File: src/rtl/cpu_pkg.sv
// Shared pipeline-control definitions: hazard FSM encoding, register-file constants, defaults.
// Latency: n/a (types and constants only).
// Backpressure: n/a.
package cpu_pkg;

    typedef enum logic {
        IDLE    = 1'b0,
        MEMWAIT = 1'b1
    } state_t;

    // r0 is hard-wired to zero, so a load targeting it never creates a dependency.
    localparam logic [4:0] ZERO_REG = 5'd0;

    // Default maximum number of memory-wait cycles before the access is abandoned.
    localparam int TIMEOUT_DEF = 255;

endpackage

File: src/rtl/sat_counter.sv
// Saturating up-counter with synchronous clear; sticks at all-ones instead of wrapping.
// Latency: count reflects an increment on the edge after inc is sampled.
// Backpressure: none; inc is ignored once saturated, clr wins over inc.
// Ports: clk, clr (sync clear), inc (count enable), cnt (W-bit count).
module sat_counter #(
    parameter int W = 16
) (
    input  logic         clk,
    input  logic         clr,
    input  logic         inc,
    output logic [W-1:0] cnt
);

    always_ff @(posedge clk) begin
        if (clr) begin
            cnt <= '0;
        end else if (inc && (cnt != {W{1'b1}})) begin
            cnt <= cnt + W'(1);
        end
    end

endmodule

File: src/rtl/hazard_ctrl.sv
// Pipeline hazard controller: load-use stalls, data-memory wait holds with timeout, branch/jump flushes.
// Latency: hold/bubble/flush outputs are combinational in the same cycle; bus_err and stall_cnt are registered.
// Backpressure: a pending memory access holds the whole pipeline until ack or timeout; load-use stalls one cycle.
// Ports: EX-stage Rs/Rt and use flags, MEM-stage load/dest, mem_req/mem_ack handshake, EX branch/jump
//        resolution in; datahazard, exmem_bubble, memhold, ifid_flush, idex_flush, bus_err, stall_cnt out.
module hazard_ctrl
    import cpu_pkg::*;
#(
    parameter int TIMEOUT = TIMEOUT_DEF,
    parameter int CNT_W   = 16
) (
    input  logic             clk,
    input  logic             reset,
    input  logic [4:0]       ex_rs,
    input  logic [4:0]       ex_rt,
    input  logic             ex_uses_rs,
    input  logic             ex_uses_rt,
    input  logic             mem_memrd,
    input  logic [4:0]       mem_rd,
    input  logic             mem_req,
    input  logic             mem_ack,
    input  logic             ex_branch_taken,
    input  logic             ex_jump,
    output logic             datahazard,
    output logic             exmem_bubble,
    output logic             memhold,
    output logic             ifid_flush,
    output logic             idex_flush,
    output logic             bus_err,
    output logic [CNT_W-1:0] stall_cnt
);

    localparam logic [15:0] TIMEOUT_V = 16'(TIMEOUT);

    state_t      state, state_nxt;
    logic [15:0] to_cnt, to_cnt_nxt;
    logic        bus_err_nxt;
    logic        lu;
    logic        mw;

    // Load in MEM feeds a register the EX instruction reads; forwarding cannot cover it yet.
    assign lu = mem_memrd && (mem_rd != ZERO_REG) &&
                ((ex_uses_rs && (ex_rs == mem_rd)) || (ex_uses_rt && (ex_rt == mem_rd)));

    // An ack without a request is meaningless and is masked here.
    assign mw = mem_req && !mem_ack;

    always_comb begin
        datahazard   = 1'b0;
        exmem_bubble = 1'b0;
        memhold      = 1'b0;
        ifid_flush   = 1'b0;
        idex_flush   = 1'b0;
        state_nxt    = state;
        to_cnt_nxt   = to_cnt;
        bus_err_nxt  = 1'b0;

        if (!reset) begin
            unique case (state)
                IDLE: begin
                    if (mw) begin
                        datahazard = 1'b1;
                        memhold    = 1'b1;
                        state_nxt  = MEMWAIT;
                        to_cnt_nxt = 16'd1;
                    end else if (lu) begin
                        // A branch resolved this cycle used stale operands; it re-resolves
                        // next cycle once the load data is forwardable, so no flush here.
                        datahazard   = 1'b1;
                        exmem_bubble = 1'b1;
                    end else if (ex_branch_taken || ex_jump) begin
                        ifid_flush = 1'b1;
                        idex_flush = 1'b1;
                    end
                end
                MEMWAIT: begin
                    datahazard = 1'b1;
                    memhold    = 1'b1;
                    if (mem_ack) begin
                        state_nxt = IDLE;
                    end else if (to_cnt == TIMEOUT_V) begin
                        state_nxt   = IDLE;
                        bus_err_nxt = 1'b1;
                    end else begin
                        to_cnt_nxt = to_cnt + 16'd1;
                    end
                end
                default: state_nxt = IDLE;
            endcase
        end
    end

    always_ff @(posedge clk) begin
        if (reset) begin
            state   <= IDLE;
            to_cnt  <= 16'd0;
            bus_err <= 1'b0;
        end else begin
            state   <= state_nxt;
            to_cnt  <= to_cnt_nxt;
            bus_err <= bus_err_nxt;
        end
    end

    sat_counter #(
        .W(CNT_W)
    ) u_stall_cnt (
        .clk(clk),
        .clr(reset),
        .inc(datahazard),
        .cnt(stall_cnt)
    );

endmodule

File: config.mk
export PLATFORM = ihp-sg13g2
export DESIGN_NAME = hazard_ctrl
export DESIGN_NICKNAME = d
export VERILOG_FILES = /design/src/rtl/cpu_pkg.sv /design/src/rtl/sat_counter.sv /design/src/rtl/hazard_ctrl.sv
export SDC_FILE = /design/constraint.sdc
export NUM_CORES = 1
export LEC_CHECK = 0
export ABC_AREA = 0
export BUFFER_PORTS_ARGS = -buffer_cell sg13g2_buf_2
export CAP_MARGIN = 40
export CORE_MARGIN = 20
export CORE_UTILIZATION = 50
export DETAILED_ROUTE_END_ITERATION = 10
export PLACE_DENSITY_LB_ADDON = 0.2
export SETUP_SLACK_MARGIN = 0.1
export SLEW_MARGIN = 20
export SYNTH_ARGS = -nofsm -noshare
export SYNTH_HDL_FRONTEND = slang
export SYNTH_SLANG_ARGS = --single-unit
File: constraint.sdc
create_clock -name clk -period 1.46 [get_ports clk]
set_clock_uncertainty 0.1 [all_clocks]
set_input_delay 0.146 -clock clk [delete_from_list [all_inputs] [get_ports clk]]
set_output_delay 0.146 -clock clk [all_outputs]
set_load 0.05 [all_outputs]
## After elaboration in Yosys (flattened, before gate mapping)

Cells that the tools add are included.

| cells by class | value |
|---|---|
| muxes and demuxes | 23 |
| bitwise logic cells | 1 |
| add/subtract/negate cells | 2 |
| reduce and logical (&&, ||, !) cells | 12 |
| eq/ne operators | 7 |

Operators with widths:

| operator | number |
|---|---|
| $mux 16 | 3 |
| $add 16x1->16 const B | 2 |
| $pmux 16 s2 | 1 |
| $eq 16x8->1 const B | 1 |
| $mux 1 | 16 |
| $ne 16x16->1 const B | 1 |
| $eq 5x5->1 | 2 |
| $logic_and 1x1->1 | 6 |
| $ne 2x2->1 const B | 3 |
| $pmux 1 s2 | 3 |
| $reduce_bool 5->1 | 1 |
| $reduce_and 3->1 | 1 |
| $reduce_or 3->1 | 1 |
| $logic_or 1x1->1 | 2 |
| $logic_not 1->1 | 1 |
| $not 1->1 | 1 |

| word-level totals | value |
|---|---|
| bits of input ports | 24 |
| flip-flop bits (word level) | 34 |
| word-level logic and storage cells | 49 |
| output and inout port bits | 22 |

## Depth between registers and ports, before layout

Gate-level depths: netlist of the first run.

| logic depth | value |
|---|---|
| word-level depth | 9 |
| depth in mapped cells | 8 |
| depth with buffers taken out | 6 |

## Cells and area by module

A second synthesis of the first run with hierarchy kept.

| second synthesis, totals | value |
|---|---|
| cells, all modules | 223 |
| area, all modules | 3549.0 µm² |

By module, submodules not included:

| module | instances | cells each | area each (µm²) | sequential area each (µm²) |
|---|---|---|---|---|
| hazard_ctrl | 1 | 127 | 1977.7 | 881.8 |
| sat_counter | 1 | 96 | 1571.3 | 783.8 |

## Least setup slack after synthesis of the first run

No wires, ideal clock.

| timing | value |
|---|---|
| path kind | input -> output |
| start | in mem_rd[2] |
| end | out ifid_flush |
| required time | 1.214 ns |
| arrival | 1.432 ns |
| path buffers | 3 |
| setup slack | -0.218 ns |
| stages | 7 |
| cells stage by stage | or4_1 -> o21ai_1 -> o21ai_1 -> buf_2 -> buf_1 -> nor2_1 -> buf_1 |

| on the way | value |
|---|---|
| longest elaborated chain between the ends | 8 |
| elaborated cells on any way between the ends | 12 |
| those cells by class | 2 x eq/ne; 4 x mux; 6 x reduce/logical |

Ends and longest elaborated chain:

| what | RTL line | source |
|---|---|---|
| start, declared | hazard_ctrl.sv:19 | `input logic [4:0] mem_rd,` |
| $eq 5x5->1 | hazard_ctrl.sv:43 | `((ex_uses_rs && (ex_rs == mem_rd)) \|\| (ex_uses_rt && (ex_rt == mem_rd)));` |
| $logic_and 1x1->1 | hazard_ctrl.sv:43 |  |
| $logic_or 1x1->1 | hazard_ctrl.sv:43 |  |
| $logic_and 1x1->1 * | hazard_ctrl.sv:42 | `assign lu = mem_memrd && (mem_rd != ZERO_REG) &&` |
| $mux 1 * (4 in a row) | n/a |  |
| end, declared | hazard_ctrl.sv:27 | `output logic ifid_flush,` |

Every way passes the cells marked *; elsewhere a longest branch is shown, timed or not.

## Worst setup path after layout of the first run

| timing | value |
|---|---|
| start | reg to_cnt[0] |
| end | reg to_cnt[8] |

| on the way | value |
|---|---|
| longest elaborated chain between the ends | 4 |
| elaborated cells on any way between the ends | 7 |
| those cells by class | 1 x add/sub; 2 x eq/ne; 3 x mux; 1 x reduce/logical |

Ends and longest elaborated chain:

| what | RTL line | source |
|---|---|---|
| start, declared | hazard_ctrl.sv:36 | `logic [15:0] to_cnt, to_cnt_nxt;` |
| start signal, assigned | hazard_ctrl.sv:100 | `to_cnt <= to_cnt_nxt;` |
| $add 16x1->16 | hazard_ctrl.sv:85 | `to_cnt_nxt = to_cnt + 16'd1;` |
| $mux 16 | hazard_ctrl.sv:81 | `end else if (to_cnt == TIMEOUT_V) begin` |
| $mux 16 | hazard_ctrl.sv:79 | `if (mem_ack) begin` |
| $pmux 16 s2 | hazard_ctrl.sv:59 | `unique case (state)` |

Parallel ways exist; a longest one is shown, timed or not. The select of a mux whose other input is x is not followed.
A chain may end at the register's enable or synchronous reset.

==> results by group, run 1 <==
Logic synthesis
  – Flops & latches, synth: 34
  – Synth Cell Area: 3531 sq um
  – Top FF cell, synth: dfrbpq_1
  – Most frequent cell after synthesis: dfrbpq_1
  – Cells after Synth: 220
  – Syn Area/Cell: 16.05 sq um
  – Share of the synthesized area in the top cell type: 47.17%
  – Synth top area cells: dfrbpq_1 47%, xor2_1 7.4%, nor2_1 4.9%
  – Post-synth top area cell: dfrbpq_1
  – Commonest cells in the synthesized netlist: 34 x dfrbpq_1, 24 x nor2_1, 18 x nand3_1, 18 x xor2_1, 15 x a21oi_1
  – Unique cell type count in the Yosys netlist: 29
  – Seq/Total Area, Yosys: 47.17%
  – Yosys warns: 1

Pwr
  – Clk pwr share: 24.6%
  – Sw power: 327.1 uW
  – Sw Share: 17.14%
  – Pwr Density: 399.7 nW/um^2
  – Internal Power: 1.582 mW
  – Leak: 140.2 nW
  – Maximum vdd ir drop: 3421 uV
  – Comb pwr share: 8.6%
  – Reg power frac: 66.8%

STA
  – Tmin final: 1379 ps
  – Fin. Hold Viols: 0
  – Fmax: 725.1 MHz
  – Unrepaired setup endpoints after global routing: yes
  – Final setup margin: 80.95 ps
  – Slew HR: 89.83%
  – Slew Limit Fails: 0
  – # setup viols final: 0
  – Period utilisation layout: 94.46%
  – Max-fanout violation count: 0
  – Worst-Margin Slew: 255.1 ps

Global routing
  – Initial antenna violation count: 0
  – Vias in the first global route: 1854
  – Total global routing overflow: 0
  – Global Route Usage Sum: 6.297%
  – Pin count of the biggest net entering global routing: 9
  – Global-route wire length before repair: 11090 microns

Worst setup path
  – Endpoint class of the critical path: register
  – Worst Path Arrival: 1380 ps
  – CP Launch Type: register
  – CP Launch Point: to_cnt[0]
  – Crit path required time: 1460 ps
  – Cells on worst reg2reg path: 7
  – Worst flop-to-flop path startpoint: to_cnt[0]
  – Crit Path Category: reg -> reg
  – Worst Path Max Fanout: 6

Placed design
  – Pre-CTS setup slack: -106.5 ps
  – GP Congestion: 0.6029
  – Port Buffer Count: 45
  – Post-placement cell count: 309
  – Hpwl dp: 5399 microns

Floorplan
  – Initial Utilization: 53.26%
  – Core area: 6630 sq um
  – Tap cells: 0
  – Die area: 15380 sq um
  – Die X: 124.0 microns
  – Core Rows: 21
  – DIE HEIGHT: 124.0 microns
  – I/O pins: 46

Route
  – DR pass1 iterations: 4
  – DRC viols: 0
  – DR vias: 1902
  – Total routed wirelength: 7348 microns
  – Wirelength per Cell: 20.76 microns
  – DR iter-0 viols: 95
  – Vias/cell: 5.373
  – Final ANT Viol Nets: 0

Cells and area
  – Syn-to-layout area delta: 35.25%
  – # diodes: 0
  – Share of cells above drive strength 1: 25.42%
  – Filler cell count: 320
  – Multi-input logic area: 1785 sq um
  – Register area: 1684 sq um
  – Fin cells: 354
  – Final net count: 373

Clocking
  – CTS Buf Count: 9
  – TritonCTS clock tree: done
  – # clock sinks: 34
  – Clk pin slew, worst setup/hold paths: 40 ps
  – Htree depth: 3
  – Clock latency on the worst-skew pair: 220 ps
  – Root buf cell: buf_4
  – Clk buf depth: 2

Status
  – Status: finished clean

Hold path
  – Hold-critical path depth: 2
  – Hold Crit Start: reset
  – Class of the worst hold path: in -> reg

Job
  – Max-Cap Viols: 0
worst max-delay path, stage by stage (launching register included):
cell and delay [ps]:
dfrbpq_1 180, buf_1 70, buf_2 100, nand4_1 190, nor3_1 170, nor2b_1 200
xor2_1 140, nor2b_1 100
repair_timing:
| action | 4_1_cts | 5_1_grt |
|---|---|---|
| setup endpoints to repair | 8 | 27 |
| hold buffers | 0 | 0 |
| gates cloned | 0 | 0 |
| setup buffers | 6 | 23 |
| resized for setup | 6 | 19 |
| pin swaps | 8 | 19 |
| endpoints found under the hold margin | 0 | 0 |
path summary, 6_finish.rpt:
| kind | to | slack (ps) |
|---|---|---|
| worst max-delay path | to_cnt[8] | 80 |
| worst min-delay path | u_stall_cnt.cnt[0] | 5 |
| worst max register to register | to_cnt[8] | 80 |
| worst min register to register | u_stall_cnt.cnt[10] | 190 |
stage by stage:
stage                     total power, mW  utilization (%)  TNS [ps]  instance area [sq um]  hold slack (ps)
after detailed placement            1.430            64.61    -247.5                   4284            185.2
after global routing                1.971            72.03    -12.74                   4776            8.172
after CTS                           1.900            68.14         0                   4518            4.036
final                               1.909            72.03         0                   4776            4.971
after global placement              1.428            64.61    -41.63                   4284            187.3
after floorplan                     1.381                -         0                   3816            188.8
power groups by stage:
stage / logic [mW] / registers, mW / clock network [mW]
finish: 0.165 / 1.27 / 0.469
global route: 0.179 / 1.27 / 0.519
CTS: 0.145 / 1.27 / 0.481
detailed placement: 0.141 / 1.29 / 0
global placement: 0.138 / 1.29 / 0
floorplan: 0.0836 / 1.30 / 0
final cells by class:
type	instances	share of cell area, %
tie	34	5.167
multi-input combinational	162	37.39
inverter	14	1.596
timing repair buffer	94	17.02
sequential	34	35.26
clock inverter	6	0.6839
clock buffer	10	2.888
cells in the final DEF (no fill, tap or decap), drive strengths merged, types with 6 or more instances in the layout:
cell / instances
buf: 104
tiehi: 34
o21ai: 6
nor2b: 9
nand3: 18
nor4: 7
xor2: 18
nand2: 8
inv: 20
nand4: 10
and2: 7
dfrbpq: 34
nor3: 7
a21oi: 15
nor2: 24
a21o: 7
and4: 6
logic make-up (layout without fill, tap and decap cells):
kind of cell | after synthesis | after routing | synth area share [%]
AO/OA/AOI/OAI | 30 | 30 | 8.632
XOR/XNOR | 22 | 22 | 9.044
buffers and inverters | 23 | 124 | 4.111
flip-flops | 34 | 34 | 47.17
multiplexers | 5 | 5 | 2.569
other | 1 | 34 | 0.2056
AND/OR/NAND/NOR | 105 | 105 | 28.26
metal layers:
| layer | wire [microns] | up-vias | global-route usage [%] | part of all wire (%) |
|---|---|---|---|---|
| Metal5 | 42 | - | 0 | 0.57 |
| Metal2 | 4077 | 840 | 16.24 | 55 |
| Metal3 | 3040 | 43 | 9.756 | 41 |
| Metal4 | 187 | 2 | 0 | 2.5 |
| Metal1 | - | 1017 | - | - |
state kept, by name, indices dropped and copies added, names as in the netlist:
name	cells
to_cnt	16
bus_err	1
state	1
u_stall_cnt.cnt	16
(Power assumes the default switching activity.)
==> run 2, diff against run 1 <==
==> constraint.sdc (replaced) <==
create_clock -name clk -period 1.46 [get_ports clk]
set_clock_uncertainty 0.1 [all_clocks]
set_input_delay 0.146 -clock clk [delete_from_list [all_inputs] [get_ports clk]]
set_output_delay 0.146 -clock clk [all_outputs]
set_load 0.005 [all_outputs]
==> results by group, run 2 (synthesis gave the netlist of run 1 again) <==
Status
  – Status: finished clean (unchanged)

Route
  – Wirelength per Cell: 20.32 microns (was 20.76 microns)
  – Final ANT Viol Nets: 0 (unchanged)
  – Vias/cell: 5.249 (was 5.373)
  – DR vias: 1811 (was 1902)
  – Total routed wirelength: 7011 microns (was 7348 microns)
  – DRC viols: 0 (unchanged)
  – DR WL Metal3: 2917 microns (was 3040 microns)
  – Metal4 WL: 117 microns (was 187 microns)
  – WL Metal2: 3972 microns (was 4077 microns)
  – DR iter-0 viols: 45 (was 95)
  – DR pass1 iterations: 4 (unchanged)

STA
  – Period utilisation layout: 97.62% (was 94.46%)
  – Slew Limit Fails: 0 (unchanged)
  – Tmin final: 1425 ps (was 1379 ps)
  – Fin. Hold Viols: 0 (unchanged)
  – # setup viols final: 0 (unchanged)
  – Slew HR: 87.30% (was 89.83%)
  – Unrepaired setup endpoints after global routing: yes (unchanged)
  – WHS: 57.68 ps (was 4.971 ps)
  – Max-fanout violation count: 0 (unchanged)
  – Fmax: 701.7 MHz (was 725.1 MHz)
  – Worst-Margin Slew: 318.4 ps (was 255.1 ps)

Clocking
  – Htree depth: 3 (unchanged)
  – Clk buf depth: 2 (unchanged)
  – Clk pin slew, worst setup/hold paths: 40 ps (about the same)
  – # clock sinks: 34 (unchanged)
  – TritonCTS clock tree: done (unchanged)
  – Clock latency on the worst-skew pair: 220 ps (about the same)
  – Root buf cell: buf_4 (unchanged)
  – CTS Buf Count: 9 (unchanged)

Placed design
  – Post-placement cell count: 309 (unchanged)
  – Hpwl dp: 5143 microns (was 5399 microns)
  – GP Congestion: 0.5886 (was 0.6029)
  – Placed cell areas: 4280 sq um (was 4284 sq um)
  – Port Buffer Count: 45 (unchanged)

Worst setup path
  – Worst Path Max Fanout: 3 (was 6)
  – CP Launch Type: register (unchanged)
  – Cells on worst reg2reg path: 7 (unchanged)
  – Endpoint class of the critical path: register (unchanged)
  – Crit path required time: 1460 ps (about the same)
  – Worst flop-to-flop path startpoint: to_cnt[3] (was to_cnt[0])
  – Worst Path Arrival: 1420 ps (was 1380 ps)
  – Reg2reg end: to_cnt[15] (was to_cnt[8])
  – CP Launch Point: to_cnt[3] (was to_cnt[0])
  – Reg2reg setup slack: 30 ps (was 80 ps)
  – Crit Path Category: reg -> reg (unchanged)

Cells and area
  – Syn-to-layout area delta: 35.71% (was 35.25%)
  – # diodes: 0 (unchanged)
  – Fin util: 72.28% (was 72.03%)
  – Filler cell count: 333 (was 320)
  – Share of cells above drive strength 1: 24.35% (was 25.42%)
  – Final net count: 365 (was 373)
  – Commonest non-fill, non-tap cell in the layout: buf_2 (unchanged)
  – Cell area after layout: 4792 sq um (was 4776 sq um)
  – Top flop regs: to_cnt x16, u_stall_cnt.cnt x16 (unchanged)
  – Most frequent cells in the layout: 46 x buf_2, 34 x tiehi, 32 x buf_1 (was 54 x buf_2, 39 x buf_1, 34 x tiehi)
  – Fin cells: 345 (was 354)

Hold path
  – Hold Crit Endpoint: bus_err (was u_stall_cnt.cnt[0])
  – Class of the worst hold path: in -> reg (unchanged)
  – Hold Crit Start: mem_ack (was reset)
  – Hold-critical path depth: 3 (was 2)

Pwr
  – Sw Share: 16.16% (was 17.14%)
  – Comb pwr share: 8.0% (was 8.6%)
  – Clk pwr share: 24.4% (was 24.6%)
  – Leak: 138.9 nW (was 140.2 nW)
  – Pwr Density: 393.4 nW/um^2 (was 399.7 nW/um^2)
  – Total chip power: 1.885 mW (was 1.909 mW)
  – Maximum vdd ir drop: 4980 uV (was 3421 uV)
  – Reg power frac: 67.6% (was 66.8%)
  – Sw power: 304.7 uW (was 327.1 uW)
  – Internal Power: 1.580 mW (was 1.582 mW)

Global routing
  – Initial antenna violation count: 0 (unchanged)
  – Global-route wire length before repair: 10550 microns (was 11090 microns)
  – Global Route Usage Sum: 6.147% (was 6.297%)
  – GR Layer Usage Metal4: 0% (unchanged)
  – Vias in the first global route: 1794 (was 1854)
  – Total global routing overflow: 0 (unchanged)
  – Metal2 Use GR: 15.94% (was 16.24%)
  – Pin count of the biggest net entering global routing: 9 (unchanged)
  – Gr busiest metal: Metal2 (unchanged)
  – Metal3 GRT Util: 9.459% (was 9.756%)

Floorplan
  – Die X: 124.0 microns (unchanged)
  – Core Rows: 21 (unchanged)
  – DIE HEIGHT: 124.0 microns (unchanged)
  – Core area: 6630 sq um (unchanged)
  – Initial Utilization: 53.26% (unchanged)
  – Die area: 15380 sq um (unchanged)
  – I/O pins: 46 (unchanged)
  – Tap cells: 0 (unchanged)

Job
  – Max-Cap Viols: 0 (unchanged)
[run 2: how the worst max path moves through the flow]
stage                                endpoint
after floorplan                    to_cnt[15]
after global placement    u_stall_cnt.cnt[14]
after detailed placement  u_stall_cnt.cnt[14]
after CTS                        exmem_bubble
after global routing               to_cnt[15]
final                              to_cnt[15]
[run 2: power by group through the flow]
stage / combinational, mW / sequential (mW) / clock, mW
6_report: 0.152 / 1.27 / 0.459
5_1_grt: 0.166 / 1.27 / 0.521
4_1_cts: 0.132 / 1.27 / 0.476
3_5_place_dp: 0.127 / 1.29 / 0
3_3_place_gp: 0.123 / 1.29 / 0
2_1_floorplan: 0.0662 / 1.29 / 0
[run 2: timing repair]
item / 4_1_cts / 5_1_grt
resized for setup: 4 / 25
hold buffers: 0 / 0
setup buffers: 15 / 6
setup endpoints to repair: 8 / 30
pin swaps: 3 / 14
[run 2: routing by layer]
| metal | part of all wire, % | vias to the layer above |
|---|---|---|
| Metal2 | 57 | 769 |
| Metal1 | - | 1007 |
| Metal5 | 0.043 | - |
| Metal3 | 42 | 33 |
| Metal4 | 1.7 | 2 |
[run 2: cell type report]
type | instances | area, sq um | share of cell area, %
multi-input cells | 162 | 1784 | 37.22
flip-flops and latches | 34 | 1680 | 35.06
repair buffers | 86 | 841.9 | 17.57
tie cells | 34 | 246.8 | 5.150
clock buffers | 9 | 130.6 | 2.726
inverters | 14 | 76.20 | 1.590
clock inverters | 6 | 32.66 | 0.6816
[run 2: critical path, stage by stage (launching register included)]
cell	delay [ps]
dfrbpq_2	190
and4_2	190
nand4_1	170
nor4_2	170
nand4_1	150
buf_2	130
or3_1	150
a21oi_2	80
[run 2: per-stage QoR]
| stage | TNS (ps) | worst slack, ps |
|---|---|---|
| floorplan | 0 | 100.9 |
| global placement | 0 | 28.32 |
| detailed placement | -29.72 | -29.72 |
| CTS | 0 | 65.78 |
| global route | -55.74 | -31.07 |
| finish | 0 | 34.79 |
==> run 3, diff against run 2 <==
==> constraint.sdc (replaced) <==
create_clock -name clk -period 1.25 [get_ports clk]
set_clock_uncertainty 0.1 [all_clocks]
set_input_delay 0.125 -clock clk [delete_from_list [all_inputs] [get_ports clk]]
set_output_delay 0.125 -clock clk [all_outputs]
set_load 0.005 [all_outputs]
==> results by group, run 3 (synthesis gave the netlist of run 1 again) <==
Pwr
  – Reg power frac: 64.6% (was 67.6%)
  – Pwr Density: 424.1 nW/um^2 (was 393.4 nW/um^2)
  – Internal Power: 1.907 mW (was 1.580 mW)
  – Leak: 116.9 nW (was 138.9 nW)
  – Sw power: 395.7 uW (was 304.7 uW)
  – Maximum vdd ir drop: 2619 uV (was 4980 uV)
  – Sw Share: 17.19% (was 16.16%)
  – Comb pwr share: 10.9% (was 8.0%)
  – Total chip power: 2.302 mW (was 1.885 mW)
  – Clk pwr share: 24.4% (about the same)

Status
  – Status: complete, but fails checks (was finished clean)
  – Violated checks: setup timing

Clocking
  – Clock latency on the worst-skew pair: 220 ps (about the same)
  – Htree depth: 3 (unchanged)
  – CTS Buf Count: 9 (unchanged)
  – Root buf cell: buf_4 (unchanged)
  – TritonCTS clock tree: done (unchanged)
  – Clk pin slew, worst setup/hold paths: 40 ps (about the same)
  – Clk buf depth: 2 (unchanged)
  – # clock sinks: 34 (unchanged)

STA
  – Fmax: 728.4 MHz (was 701.7 MHz)
  – WHS: 53.21 ps (was 57.68 ps)
  – Final setup margin: -122.9 ps (was 34.79 ps)
  – Tmin final: 1373 ps (was 1425 ps)
  – Period utilisation layout: 109.8% (was 97.62%)
  – Max-fanout violation count: 0 (unchanged)
  – Fin. Hold Viols: 0 (unchanged)
  – Worst-Margin Slew: 266.1 ps (was 318.4 ps)
  – Slew Limit Fails: 0 (unchanged)
  – Setup TNS: -1572 ps (was 0 ps)
  – Slew HR: 89.39% (was 87.30%)
  – Unrepaired setup endpoints after global routing: yes (unchanged)
  – # setup viols final: 26 (was 0)

Global routing
  – Pin count of the biggest net entering global routing: 9 (unchanged)
  – Total global routing overflow: 0 (unchanged)
  – Initial antenna violation count: 0 (unchanged)
  – Global-route wire length before repair: 12760 microns (was 10550 microns)
  – Vias in the first global route: 2090 (was 1794)
  – Global Route Usage Sum: 7.309% (was 6.147%)

Hold path
  – Hold Crit Start: mem_ack (unchanged)
  – Class of the worst hold path: in -> reg (unchanged)

Worst setup path
  – Worst Path Arrival: 1370 ps (was 1420 ps)
  – Crit Path Category: reg -> reg (unchanged)
  – Reg2reg setup slack: -120 ps (was 30 ps)
  – CP Launch Point: to_cnt[3] (unchanged)
  – Crit path required time: 1250 ps (was 1460 ps)
  – Endpoint class of the critical path: register (unchanged)
  – Worst flop-to-flop path startpoint: to_cnt[3] (unchanged)
  – CP Launch Type: register (unchanged)
  – Worst Path Max Fanout: 2 (was 3)

Cells and area
  – Fin cells: 396 (was 345)
  – Commonest non-fill, non-tap cell in the layout: buf_1 (was buf_2)
  – Filler cell count: 252 (was 333)
  – # diodes: 0 (unchanged)
  – Share of cells above drive strength 1: 30.81% (was 24.35%)
  – Final net count: 415 (was 365)
  – Most frequent cells in the layout: 64 x buf_1, 57 x buf_2, 34 x tiehi (was 46 x buf_2, 34 x tiehi, 32 x buf_1)
  – Top flop regs: to_cnt x16, u_stall_cnt.cnt x16 (unchanged)
  – Syn-to-layout area delta: 53.75% (was 35.71%)

Route
  – DRC viols: 0 (unchanged)
  – Final ANT Viol Nets: 0 (unchanged)
  – DR iter-0 viols: 113 (was 45)
  – DR pass1 iterations: 4 (unchanged)
  – Total routed wirelength: 8286 microns (was 7011 microns)
  – DR vias: 2114 (was 1811)
  – Wirelength per Cell: 20.92 microns (was 20.32 microns)
  – Vias/cell: 5.338 (was 5.249)

Floorplan
  – Core area: 6630 sq um (unchanged)
  – Initial Utilization: 53.26% (unchanged)
  – DIE HEIGHT: 124.0 microns (unchanged)
  – Die X: 124.0 microns (unchanged)
  – Tap cells: 0 (unchanged)
  – I/O pins: 46 (unchanged)
  – Core Rows: 21 (unchanged)
  – Die area: 15380 sq um (unchanged)

Placed design
  – Post-placement cell count: 339 (was 309)
  – Port Buffer Count: 45 (unchanged)
  – Pre-CTS setup slack: -208.1 ps (was -29.72 ps)
  – Hpwl dp: 5529 microns (was 5143 microns)
  – GP Congestion: 0.5884 (was 0.5886)

Job
  – Max-Cap Viols: 0 (unchanged)
[run 3: cell types whose count changed in the layout (fill, tap and decap cells not counted), sizes merged]
cell and change:
dlygate4sd3 +1, buf +50
[run 3: metrics by stage]
step / cell area (sq um) / util (%)
floorplan: 3828 / -
global placement: 4529 / 68.31
detailed placement: 4529 / 68.31
CTS: 5220 / 78.74
global route: 5429 / 81.88
finish: 5429 / 81.88
[run 3: layout make-up]
type	count	area, sq um	area share, %
Multi-Input combinational cell	162	1883	34.69
Tie cell	34	246.8	4.545
Timing Repair Buffer	136	1370	25.23
Clock inverter	6	32.66	0.6016
Inverter	14	76.20	1.404
Sequential cell	34	1682	30.98
Clock buffer	10	137.9	2.540
[run 3: power groups by stage]
stage          Clock (mW)  Sequential (mW)  Combinational (mW)
5_1_grt             0.627             1.49               0.271
2_1_floorplan           0             1.51              0.0881
4_1_cts             0.578             1.49               0.221
3_5_place_dp            0             1.50               0.161
6_report            0.563             1.49               0.252
3_3_place_gp            0             1.50               0.156
[run 3: timing repair]
item | in CTS | in global routing
hold endpoints to repair | 1 | 0
hold buffers | 1 | 0
setup buffers | 28 | 12
setup endpoints to repair | 33 | 38
resized for setup | 42 | 22
pin swaps | 38 | 21
[run 3: critical path, stage by stage (launching register included)]
cell,delay (ps)
dfrbpq_2,190
and4_2,190
nand4_1,170
nor4_2,170
nand4_1,150
buf_2,120
o21ai_1,90
a21oi_1,70
[run 3: path summary, 6_finish.rpt]
path	to	cells after the start
worst max-delay path	to_cnt[15]	7
worst min-delay path	to_cnt[0]	3
worst max register to register	to_cnt[15]	7
worst min register to register	u_stall_cnt.cnt[10]	2
[run 3: layer usage]
metal	wire (microns)	share of wire (%)	track usage [%]
Metal5	0	0	0
Metal4	404	4.9	0
Metal3	3493	42	11.08
Metal2	4388	53	19.18
